--- src/rtl/intersection_controller.sv ---
// Two-road intersection controller: Moore FSM cycling main green -> main yellow
// -> clearance -> side green -> side yellow -> clearance, with main green held
// until a side-road (or pedestrian) request is pending.
// Optional feature macro: PED_REQ_EN adds the ped_req input and ped_walk output.
module intersection_controller #(
  parameter int T_MAIN_GREEN = 8,
  parameter int T_SIDE_GREEN = 5,
  parameter int T_YELLOW     = 2,
  parameter int T_ALLRED     = 1,
  parameter int TW           = 8
) (
  input  logic       clk,
  input  logic       rst,
  input  logic       side_req,
`ifdef PED_REQ_EN
  input  logic       ped_req,
`endif
  output logic [2:0] main_light,
  output logic [2:0] side_light
`ifdef PED_REQ_EN
  ,
  output logic       ped_walk
`endif
);

  localparam logic [2:0] MAIN_G = 3'd0;
  localparam logic [2:0] MAIN_Y = 3'd1;
  localparam logic [2:0] CLR_MS = 3'd2;
  localparam logic [2:0] SIDE_G = 3'd3;
  localparam logic [2:0] SIDE_Y = 3'd4;
  localparam logic [2:0] CLR_SM = 3'd5;

  localparam logic [2:0] RED    = 3'b100;
  localparam logic [2:0] GREEN  = 3'b010;
  localparam logic [2:0] YELLOW = 3'b001;

  // Timer loads duration-1 so each phase lasts exactly its duration.
  localparam logic [TW-1:0] LD_MAIN = TW'(T_MAIN_GREEN - 1);
  localparam logic [TW-1:0] LD_SIDE = TW'(T_SIDE_GREEN - 1);
  localparam logic [TW-1:0] LD_YEL  = TW'(T_YELLOW - 1);
  localparam logic [TW-1:0] LD_CLR  = TW'(T_ALLRED - 1);

  logic [2:0]    state, state_nxt;
  logic [TW-1:0] timer, timer_nxt;
  logic          pending, pending_nxt;
  logic          req;

`ifdef PED_REQ_EN
  assign req = side_req | ped_req;
`else
  assign req = side_req;
`endif

  // Next-state and timer reload; main green waits for a request after its minimum.
  always_comb begin
    state_nxt = state;
    timer_nxt = (timer == '0) ? '0 : timer - TW'(1);
    case (state)
      MAIN_G: begin
        if (timer == '0 && (pending || req)) begin
          state_nxt = MAIN_Y;
          timer_nxt = LD_YEL;
        end
      end
      MAIN_Y: begin
        if (timer == '0) begin
          state_nxt = CLR_MS;
          timer_nxt = LD_CLR;
        end
      end
      CLR_MS: begin
        if (timer == '0) begin
          state_nxt = SIDE_G;
          timer_nxt = LD_SIDE;
        end
      end
      SIDE_G: begin
        if (timer == '0) begin
          state_nxt = SIDE_Y;
          timer_nxt = LD_YEL;
        end
      end
      SIDE_Y: begin
        if (timer == '0) begin
          state_nxt = CLR_SM;
          timer_nxt = LD_CLR;
        end
      end
      CLR_SM: begin
        if (timer == '0) begin
          state_nxt = MAIN_G;
          timer_nxt = LD_MAIN;
        end
      end
      default: begin
        state_nxt = MAIN_G;
        timer_nxt = LD_MAIN;
      end
    endcase
  end

  // Pending request latch: set outside side green, cleared on entry to side green (clear wins).
  always_comb begin
    pending_nxt = pending;
    if (req && state != SIDE_G) pending_nxt = 1'b1;
    if (state_nxt == SIDE_G && state != SIDE_G) pending_nxt = 1'b0;
  end

  // State, timer and pending registers with synchronous reset to main green.
  always_ff @(posedge clk) begin
    if (rst) begin
      state   <= MAIN_G;
      timer   <= LD_MAIN;
      pending <= 1'b0;
    end else begin
      state   <= state_nxt;
      timer   <= timer_nxt;
      pending <= pending_nxt;
    end
  end

  // Light decode from the state register only; illegal encodings show all red.
  always_comb begin
    main_light = RED;
    side_light = RED;
    case (state)
      MAIN_G: main_light = GREEN;
      MAIN_Y: main_light = YELLOW;
      SIDE_G: side_light = GREEN;
      SIDE_Y: side_light = YELLOW;
      default: begin
        main_light = RED;
        side_light = RED;
      end
    endcase
  end

`ifdef PED_REQ_EN
  // Walk signal across the main road is shown only during side green.
  always_comb begin
    ped_walk = (state == SIDE_G);
  end
`endif

endmodule

--- config.mk ---
export PLATFORM = ihp-sg13g2
export DESIGN_NAME = intersection_controller
export DESIGN_NICKNAME = d
export VERILOG_FILES = /design/src/rtl/intersection_controller.sv
export SDC_FILE = /design/constraint.sdc
export NUM_CORES = 1
export LEC_CHECK = 0
export BUFFER_PORTS_ARGS = -buffer_cell sg13g2_buf_2
export CAP_MARGIN = 20
export CORE_AREA = 24 24 87 90
export CTS_CLUSTER_SIZE = 7
export DETAILED_ROUTE_END_ITERATION = 10
export DIE_AREA = 0 0 111 114
export GPL_ROUTABILITY_DRIVEN = 1
export HOLD_SLACK_MARGIN = 0.15
export SYNTH_ARGS = -nofsm -noshare
export SYNTH_HDL_FRONTEND = slang
export SYNTH_SLANG_ARGS = --single-unit
export TNS_END_PERCENT = 30
--- constraint.sdc ---
create_clock -name clk -period 1.1 [get_ports clk]
set_clock_uncertainty 0.15 [all_clocks]
set_input_delay 0.055 -clock clk [delete_from_list [all_inputs] [get_ports clk]]
set_output_delay 0.055 -clock clk [all_outputs]
set_load 0.005 [all_outputs]
**Yosys cells after proc, flatten, opt, wreduce, memory -nomap -nowiden**

Index checks and enable logic that the tools add are counted.

- Register bits: 12
- Word-level logic and storage cells: 35
- Output and inout port bits: 6
- Input port bits: 3

- Reduce and logical (&&, ||, !) cells: 8
- Add/subtract/negate cells: 1
- Muxes and demuxes: 16
- Eq/ne operators: 7

Operators with widths:

| operator | count |
|---|---|
| $mux 8 | 6 |
| $pmux 8 s5 | 1 |
| $mux 3 | 6 |
| $pmux 3 s6 | 1 |
| $pmux 3 s2 | 2 |
| $eq 3x2->1 const B | 3 |
| $logic_not 8->1 | 1 |
| $sub 8x1->8 const B | 1 |
| $eq 3x3->1 const B | 2 |
| $reduce_or 2->1 | 2 |
| $eq 3x1->1 const B | 1 |
| $logic_and 1x1->1 | 3 |
| $logic_not 3->1 | 1 |
| $ne 3x2->1 const B | 1 |
| $logic_or 1x1->1 | 1 |

**Logic depth before layout (Yosys ltp)**

Gate-level depths: netlist (run 1).

- Depth after elaboration: 7
- Gate-level depth with buffers: 5
- Depth with buffers taken out: 4

**Worst setup path after synthesis (run 1)**

No wires, ideal clock.

- Path kind: reg-to-reg
- Start: reg timer[0]
- End: reg timer[6]
- Slack: 39 ps
- Period minus slack after synthesis: 1,061 ps
- Setup time: 125 ps
- Arrival time: 786 ps
- Path buffers: 0
- Required time: 825 ps
- Cell stages (with the launch flop): 5
- Path through: dfrbpq_1 > or4_2 > nor3_1 > nand3_1 > a21oi_1

- Longest elaborated chain between the ends: 4
- Elaborated cells on any way between the ends: 10
- Those cells by class: add/sub (1); mux (7); reduce/logical (2)

RTL lines:

| element | RTL line | RTL |
|---|---|---|
| start: declaration | 44 | `logic [TW-1:0] timer, timer_nxt;` |
| start signal: assignment | 117 | `timer <= timer_nxt;` |
| $sub 8x1->8 or $logic_not 8->1 (tied branches) | 57, 60, 66 |  |
| $mux 8 or $logic_and 1x1->1 (tied branches) | 57, 60 |  |
| $mux 8, on equally long branches | -- |  |
| $pmux 8 s5 * | 58 | `case (state)` |

Mark *: on every way between the ends. The rest lies on a longest branch, timed or not.
A chain may end at the register's enable or synchronous reset.

**Worst setup path after layout (run 1)**

- Start: reg timer[1]
- End: reg state[2]

- Longest elaborated chain between the ends: 4
- Elaborated cells on any way between the ends: 9
- Those cells by class: mux (7); reduce/logical (2)

RTL lines:

| element | RTL line | RTL |
|---|---|---|
| $logic_not 8->1 * | -- |  |
| $logic_and 1x1->1 | 60 | `if (timer == '0 && (pending \|\| req)) begin` |
| $mux 3 | 60 |  |
| $pmux 3 s6 * | 58 |  |
| end signal: assignment | 116 | `state <= state_nxt;` |
| end: declaration | 43 | `logic [2:0] state, state_nxt;` |

Marks and branches as above.

==> results of run 1 <==
## worst paths after layout
path | end | slack, ps | cells after the start
worst max-delay path | state[2]$_SDFF_PP0_ | -3 | 4
worst min-delay path | timer[3]$_SDFF_PP0_ | 200 | 2
worst max register to register | state[2]$_SDFF_PP0_ | -3 | 4
worst min register to register | timer[3]$_SDFF_PP0_ | 200 | 2
## per-layer routing
metal	GRT usage	vias to the layer above	wire length (microns)
Metal4	0	0	10
Metal1	-	319	-
Metal2	0.0617	251	1190
Metal5	0	-	0
Metal3	0.0421	2	951
## power by group through the flow
stage	combinational [uW]	clock [uW]	sequential, uW
global route	50.8	178	596
detailed placement	37.0	0	608
finish	45.5	151	597
CTS	44.5	156	595
floorplan	23.9	0	608
global placement	36.7	0	607
## logic make-up (layout without fill, tap and decap cells)
| logic type | Yosys count | after routing | synth area share |
|---|---|---|---|
| and+or+nand+nor | 36 | 36 | 0.287 |
| AOI/OAI and AO/OA | 16 | 16 | 0.122 |
| DFF | 12 | 12 | 0.482 |
| buffers and inverters | 7 | 26 | 0.0402 |
| xor gates and xnor gates | 4 | 4 | 0.0476 |
| other | 1 | 12 | 0.00595 |
| muxes | 1 | 1 | 0.0149 |
## worst max-delay path, stage by stage (launching register included)
cell      delay (ps)
dfrbpq_2         220
nor4_2           220
nand3_1          190
mux2_1           170
nor2_2            40
## stage by stage
step	area, sq um	setup slack, ps	std cells
after CTS	1480	-0.0954	106
after global routing	1500	-79.8	107
after global placement	1390	39.0	100
after detailed placement	1390	-15.8	100
final	1500	-3.36	107
after floorplan	1300	39.1	88
## layout make-up
| type | count | share of cell area |
|---|---|---|
| Multi-Input combinational cell | 57 | 0.392 |
| Tie cell | 12 | 0.0581 |
| Inverter | 5 | 0.0182 |
| Sequential cell | 12 | 0.398 |
| Timing Repair Buffer | 18 | 0.115 |
| Clock buffer | 3 | 0.0182 |
## flip-flops by register name, indices dropped and copies added (netlist names)
signal	count
pending	1
state	3
timer	8
## what timing repair did
item | 4_1_cts | 5_1_grt
hold buffers | 3 | 0
setup buffers | 0 | 1
endpoints found under the hold margin | 11 | 0
gates resized for setup | 1 | 7
pin swaps | 2 | 4
endpoints found under the setup margin | 3 | 10
## placed cells by master, fill, tap and decap left out, drive strengths merged, types with 2 or more instances in the layout
master,Yosys,final
nand3,3,3
inv,5,5
or2,3,3
buf,2,18
nand2b,5,5
and2,3,3
tiehi,1,12
a21oi,9,9
or4,2,2
dlygate4sd3,0,3
nor2,8,8
nor4,3,3
o21ai,6,6
nand2,3,3
xnor2,3,3
dfrbpq,12,12
nor3,6,6
==> flow_metrics.tcl, run 1 <==
set metrics [dict create \
    setup_viol 1 \
    grt_pass1_wl_mm 3.46 \
    synth_warnings 1 \
    whs_ps 198 \
    swShare 0.160 \
    post_synth_num_cell_types 23 \
    gp_congestion 0.512 \
    synth_area_sq_um 1220 \
    cts_tree "built" \
    ioPinCount 9 \
    vias 572 \
    final_core_util 0.394 \
    final_layout_size_suffix_gt1_frac 0.215 \
    required_ps 1020 \
    ant_nets 0 \
    antenna_found_initial 0 \
    fillers 251 \
    final-seq-area_sq_um 597 \
    hp-class "flip-flop to flip-flop" \
    grt_pass1_vias 557 \
    clock_latency_ps 170 \
    routedWlPerCell_microns 20.1 \
    core_sq_um 3800 \
    maxCapViolations 0 \
    diodes 0 \
    rows 16 \
    power_frac_seq 0.753 \
    run_status "complete, but fails checks" \
    comb_power_share 0.057 \
    drv_slew 0 \
    max_slew.worst_pin.slew_ps 212 \
    htree_levels 1 \
    start_util 0.321 \
    dp_hpwl_mm 1.59 \
    end_kind "flip-flop" \
    synth-seq-cells 12 \
    ir_drop_uv 2420 \
    cp.arrival_ps 1020 \
    fin_nets 112 \
    fin_crit_ps 1100 \
    ys_seq_area_frac 0.482 \
    crit_start "timer[1]$_SDFF_PP1_" \
    finalHoldViolCount 0 \
    synthTopCellsByArea "dfrbpq_1 48%, a21oi_1 6.7%, nor3_1 4.5%" \
    synth_top_area_share 0.482 \
    numCtsBuffers 3 \
    post-route-period-util 1.00 \
    clock-sinks 12 \
    grt_usage 0.0253 \
    violations "setup timing" \
    clock_power_share 0.190 \
    portBuffers 8 \
    drc_errors 0 \
    viasPerCell 5.35 \
    wirelength_mm 2.15 \
    power-per-cell-area_nw_per_um2 529 \
    max_freq_mhz 906 \
    fin_ws_ps -3.36 \
    synthMostInstantiatedCell "dfrbpq_1" \
    clk_path_buf_depth 2 \
    nWellTaps 0 \
    avgSynthCellArea_sq_um 15.8 \
    first_iter_violations 53 \
    reg2reg_from "timer[1]$_SDFF_PP1_" \
    grt_max_degree 9 \
    area_delta_synth_final_pct 22.9 \
    worstPathMaxFanout 4 \
    drv_fanout 0 \
    die_h_microns 114 \
    multi_input_area_sq_um 588 \
    cp-start-kind "flip-flop" \
    synth_common_cells "12 x dfrbpq_1, 9 x a21oi_1, 7 x nor2_1, 6 x nor3_1, 6 x o21ai_1" \
    yosysTopAreaCell "dfrbpq_1" \
    relSlewSlack 0.916 \
    path_clk_slew_ps 80 \
    critPathKind "flip-flop to flip-flop" \
    rsz0062_at_grt "yes" \
    leakagePower_uw 0.148 \
    power_switching_uw 127 \
    root_buffer "buf_2" \
    dieArea_sq_um 12700 \
    ys.flop_type "dfrbpq_1" \
    internal_power_uw 666 \
    syn_inst 77 \
    p_total_uw 793 \
    die_x_microns 111 \
    first_pass_iters 4 \
    grt_remaining_overflow 0 \
    holdCritStartpoint "timer[3]$_SDFF_PP0_" \
    fin_tns_setup_ps -3.36 \
]
No activity file was read; power rests on OpenSTA's default activity.
==> run 2: changes to the inputs <==
--- a/config.mk
+++ b/config.mk
@@ -15,2 +15,3 @@
 export HOLD_SLACK_MARGIN = 0.15
+export PLACE_DENSITY_LB_ADDON = 0.08
 export SYNTH_ARGS = -nofsm -noshare
==> constraint.sdc (replaced) <==
create_clock -name clk -period 1.1 [get_ports clk]
set_clock_uncertainty 0.15 [all_clocks]
set_input_delay 0 -clock clk [delete_from_list [all_inputs] [get_ports clk]]
set_output_delay 0 -clock clk [all_outputs]
set_load 0.005 [all_outputs]
==> flow_metrics.tcl, run 2 (synthesis gave the netlist of run 1 again) <==
set metrics [dict create \
    relSlewSlack 0.922 \
    reg2reg_depth 4 \
    path_clk_slew_ps 70 \
    fillers 247 \
    diodes 0 \
    ant_nets 0 \
    die_x_microns 111 \
    drv_slew 0 \
    reg.largest.list "timer x8, state x3, pending x1" \
    slowest_stage "dfrbpq_2" \
    first_pass_iters 4 \
    hp-class "input pin to flip-flop" \
    drc_errors 0 \
    final-seq-area_sq_um 591 \
    gp_congestion 0.482 \
    required_ps 1000 \
    clock_latency_ps 160 \
    critical_path.cell_chain "nor4_2 > nand3_1 > mux2_1 > nor2_2" \
    dp_hpwl_mm 1.72 \
    post-route-period-util 0.979 \
    power_switching_uw 116 \
    drt-metal2-wl_mm 1.11 \
    grt_pass1_wl_mm 3.64 \
    grt_remaining_overflow 0 \
    grt_max_degree 9 \
    p_total_uw 784 \
    largest_reg_flops 8 \
    end_kind "flip-flop" \
    viasPerCell 5.41 \
    max_slew.worst_pin.slew_ps 197 \
    core_sq_um 3800 \
    fin_crit_ps 1080 \
    area_delta_synth_final_pct 25.1 \
    numCtsBuffers 3 \
    design_area_sq_um 1530 \
    rows 16 \
    wirelength_mm 2.20 \
    dieArea_sq_um 12700 \
    ioPinCount 9 \
    dr_wl_metal3_mm 1.06 \
    internal_power_uw 668 \
    first_iter_violations 60 \
    critPathKind "flip-flop to flip-flop" \
    maxCapViolations 0 \
    die_h_microns 114 \
    power-per-cell-area_nw_per_um2 514 \
    multi_input_area_sq_um 584 \
    holdPathEnd "state[2]$_SDFF_PP0_" \
    timing.rr.end "state[2]$_SDFF_PP0_" \
    final_cell_mix "12 x tiehi, 12 x buf_1, 11 x buf_2" \
    root_buffer "buf_2" \
    run_status "finished, final reports clean" \
    grt_pass1_vias 627 \
    antenna_found_initial 0 \
    rsz0062_at_grt "yes" \
    final_core_util 0.401 \
    clk_path_buf_depth 2 \
    swShare 0.148 \
    slowest_delay_ps 210 \
    finalHoldViolCount 0 \
    drv_fanout 0 \
    start_util 0.321 \
    worstPathMaxFanout 4 \
    power_frac_seq 0.762 \
    clock_power_share 0.175 \
    regMostFlops "timer" \
    routedWlPerCell_microns 19.7 \
    placed_area_sq_um 1430 \
    grt_usage 0.0266 \
    nWellTaps 0 \
    vias 606 \
    portBuffers 8 \
    worstHoldPathCells 3 \
    comb_power_share 0.063 \
    setup_viol 0 \
    cp.arrival_ps 980 \
    ir_drop_uv 3640 \
    leakagePower_uw 0.147 \
    dp.cells 105 \
    reg2reg_from "timer[1]$_SDFF_PP1_" \
    clock-sinks 12 \
    max_freq_mhz 928 \
    fin_cells 112 \
    holdCritStartpoint "rst" \
    cp-start-kind "flip-flop" \
    htree_levels 1 \
    r2r_setup_slack_ps 20 \
    final_layout_size_suffix_gt1_frac 0.170 \
    fin_nets 117 \
    cts_tree "built" \
    wl_metal4_microns 35 \
]
-- run 2: layout make-up --
type	instances	share of cell area
sequential	12	0.388
tie	12	0.0571
clock buffer	3	0.0178
inverter	5	0.0178
timing repair buffer	23	0.137
multi-input combinational	57	0.383
-- run 2: through the flow --
stage | TNS (ps) | worst slack (ps) | hold slack (ps)
floorplan | 0 | 39.1 | -96.4
global placement | 0 | 18.8 | 20.3
detailed placement | 0 | 23.1 | 18.6
CTS | 0 | 4.62 | 194
global route | -79.6 | -18.5 | 193
finish | 0 | 22.8 | 201
-- run 2: power groups by stage --
stage,Clock [uW],Combinational (uW),Sequential [uW]
CTS,148,48.2,594
global placement,0,40.8,606
finish,137,49.1,598
detailed placement,0,40.3,606
floorplan,0,23.9,608
global route,169,56.4,595
-- run 2: worst max path at each step --
stage	from	to	depth (start not counted)
6_report	timer[1]$_SDFF_PP1_	state[2]$_SDFF_PP0_	4
5_1_grt	timer[1]$_SDFF_PP1_	pending$_SDFFE_PP0P_	4
2_1_floorplan	timer[0]$_SDFF_PP1_	timer[6]$_SDFF_PP0_	4
4_1_cts	timer[0]$_SDFF_PP1_	state[2]$_SDFF_PP0_	4
3_5_place_dp	timer[0]$_SDFF_PP1_	state[2]$_SDFF_PP0_	4
3_3_place_gp	timer[0]$_SDFF_PP1_	timer[6]$_SDFF_PP0_	4
-- run 2: metal layers --
layer	up-vias	part of all wire	track usage
Metal5	-	0	0
Metal4	0	0.016	0.00154
Metal3	8	0.48	0.0443
Metal2	268	0.50	0.0632
Metal1	330	-	-
-- run 2: timing repair --
item	CTS	global route
hold endpoints to repair	12	0
setup buffers	0	1
hold buffers	3	0
pin swaps	1	3
setup endpoints to repair	2	8
gates resized for setup	1	3
-- run 2: critical path, delay by kind of cell (launching register included) --
family,cells,cell delay [ps]
muxes,1,170
DFF,1,210
and+or+nand+nor,3,430
==> run 3: changes to the inputs <==
clock period = 1.3 ns   (was 1.1 ns; I/O delays follow)
==> flow_metrics.tcl, run 3 (synthesis gave the netlist of run 1 again) <==
set metrics [dict create \
    wirelength_mm 1.99 \
    fillers 252 \
    htree_levels 1 \
    r2r_setup_slack_ps 140 \
    fin_crit_ps 1160 \
    area_delta_synth_final_pct 16.2 \
    first_pass_iters 4 \
    rows 16 \
    holdPathEnd "pending$_SDFFE_PP0P_" \
    dp.cells 95 \
    grt_remaining_overflow 0 \
    cts_resized 0 \
    die_h_microns 114 \
    cts_tree "built" \
    portBuffers 8 \
    drv_fanout 0 \
    clock-sinks 12 \
    cp.arrival_ps 1060 \
    ant_nets 0 \
    leakagePower_uw 0.152 \
    final_layout_size_suffix_gt1_frac 0.150 \
    worstHoldPathCells 2 \
    regMostFlops "timer" \
    dp_hpwl_mm 1.55 \
    nWellTaps 0 \
    cts_setup_buffers 0 \
    fin_cells 100 \
    path_clk_slew_ps 70 \
    ctsHoldBuffers 2 \
    timing.rr.end "state[2]$_SDFF_PP0_" \
    ir_drop_uv 3150 \
    die_x_microns 111 \
    hp-class "flip-flop to flip-flop" \
    final_core_util 0.373 \
    required_ps 1210 \
    run_status "finished, final reports clean" \
    clock_latency_ps 170 \
    reg2reg_from "timer[0]$_SDFF_PP1_" \
    drv_slew 0 \
    viasPerCell 5.48 \
    fin_tns_setup_ps 0 \
    grt_max_degree 9 \
    grt_usage 0.0260 \
    relSlewSlack 0.921 \
    worstPathMaxFanout 6 \
    finalHoldViolCount 0 \
    largest_reg_flops 8 \
    multi_input_area_sq_um 575 \
    critPathKind "flip-flop to flip-flop" \
    holdCritStartpoint "pending$_SDFFE_PP0P_" \
    maxCapViolations 0 \
    diodes 0 \
    numCtsBuffers 3 \
    final_cell_mix "12 x dfrbpq_1, 12 x tiehi, 11 x buf_2" \
    vias 548 \
    root_buffer "buf_2" \
    routedWlPerCell_microns 19.9 \
    max_freq_mhz 865 \
    grt_pass1_vias 623 \
    antenna_found_initial 0 \
    first_iter_violations 49 \
    dieArea_sq_um 12700 \
    core_sq_um 3800 \
    reg.largest.list "timer x8, state x3, pending x1" \
    start_util 0.321 \
    power-per-cell-area_nw_per_um2 464 \
    ioPinCount 9 \
    reg2reg_depth 4 \
    setup_viol 0 \
    grt_pass1_wl_mm 3.56 \
    end_kind "flip-flop" \
    cp-start-kind "flip-flop" \
    rsz0062_at_grt "no" \
    fin_nets 105 \
    max_slew.worst_pin.slew_ps 199 \
    clk_path_buf_depth 2 \
    post-route-period-util 0.889 \
    final-seq-area_sq_um 588 \
    gp_congestion 0.481 \
    drc_errors 0 \
]
run 3: metal layers:
layer / track usage / wire, microns / vias to the layer above
Metal1: - / - / 307
Metal2: 0.0625 / 1010 / 239
Metal3: 0.0440 / 980 / 2
Metal4: 0 / 4 / 0
Metal5: 0 / 0 / -
run 3: final cells by class:
class / count / share of cell area
clock buffers: 3 / 0.0192
flip-flops and latches: 12 / 0.415
repair buffers: 11 / 0.0794
inverters: 5 / 0.0192
tie cells: 12 / 0.0615
multi-input cells: 57 / 0.406
run 3: worst max path at each step:
stage,start,endpoint,slack [ps]
global route,timer[0]$_SDFF_PP1_,state[0]$_SDFF_PP0_,4
floorplan,timer[0]$_SDFF_PP1_,timer[6]$_SDFF_PP0_,240
detailed placement,timer[0]$_SDFF_PP1_,state[2]$_SDFF_PP0_,150
global placement,timer[0]$_SDFF_PP1_,state[2]$_SDFF_PP0_,140
finish,timer[0]$_SDFF_PP1_,state[2]$_SDFF_PP0_,140
CTS,timer[0]$_SDFF_PP1_,state[1]$_SDFF_PP0_,100
run 3: worst max-delay path, cell delays in order, from the launching register on:
cell and delay, ps:
dfrbpq_1 250, nor4_2 230, nand3_1 200, mux2_1 180
nor2_2 40
run 3: report_power, final:
group	switching [uW]	internal [uW]
Combinational	17.3	13.6
Sequential	7.69	499
Clock	73.2	46.2
Total	98.1	559
run 3: metrics by stage:
stage	cell area [sq um]	total power, uW	hold slack, ps	worst slack (ps)
2_1_floorplan	1300	535	-96.4	239
5_1_grt	1420	684	191	4.29
3_3_place_gp	1360	544	18.4	139
4_1_cts	1420	663	153	104
6_report	1420	657	148	144
3_5_place_dp	1360	543	18.1	151
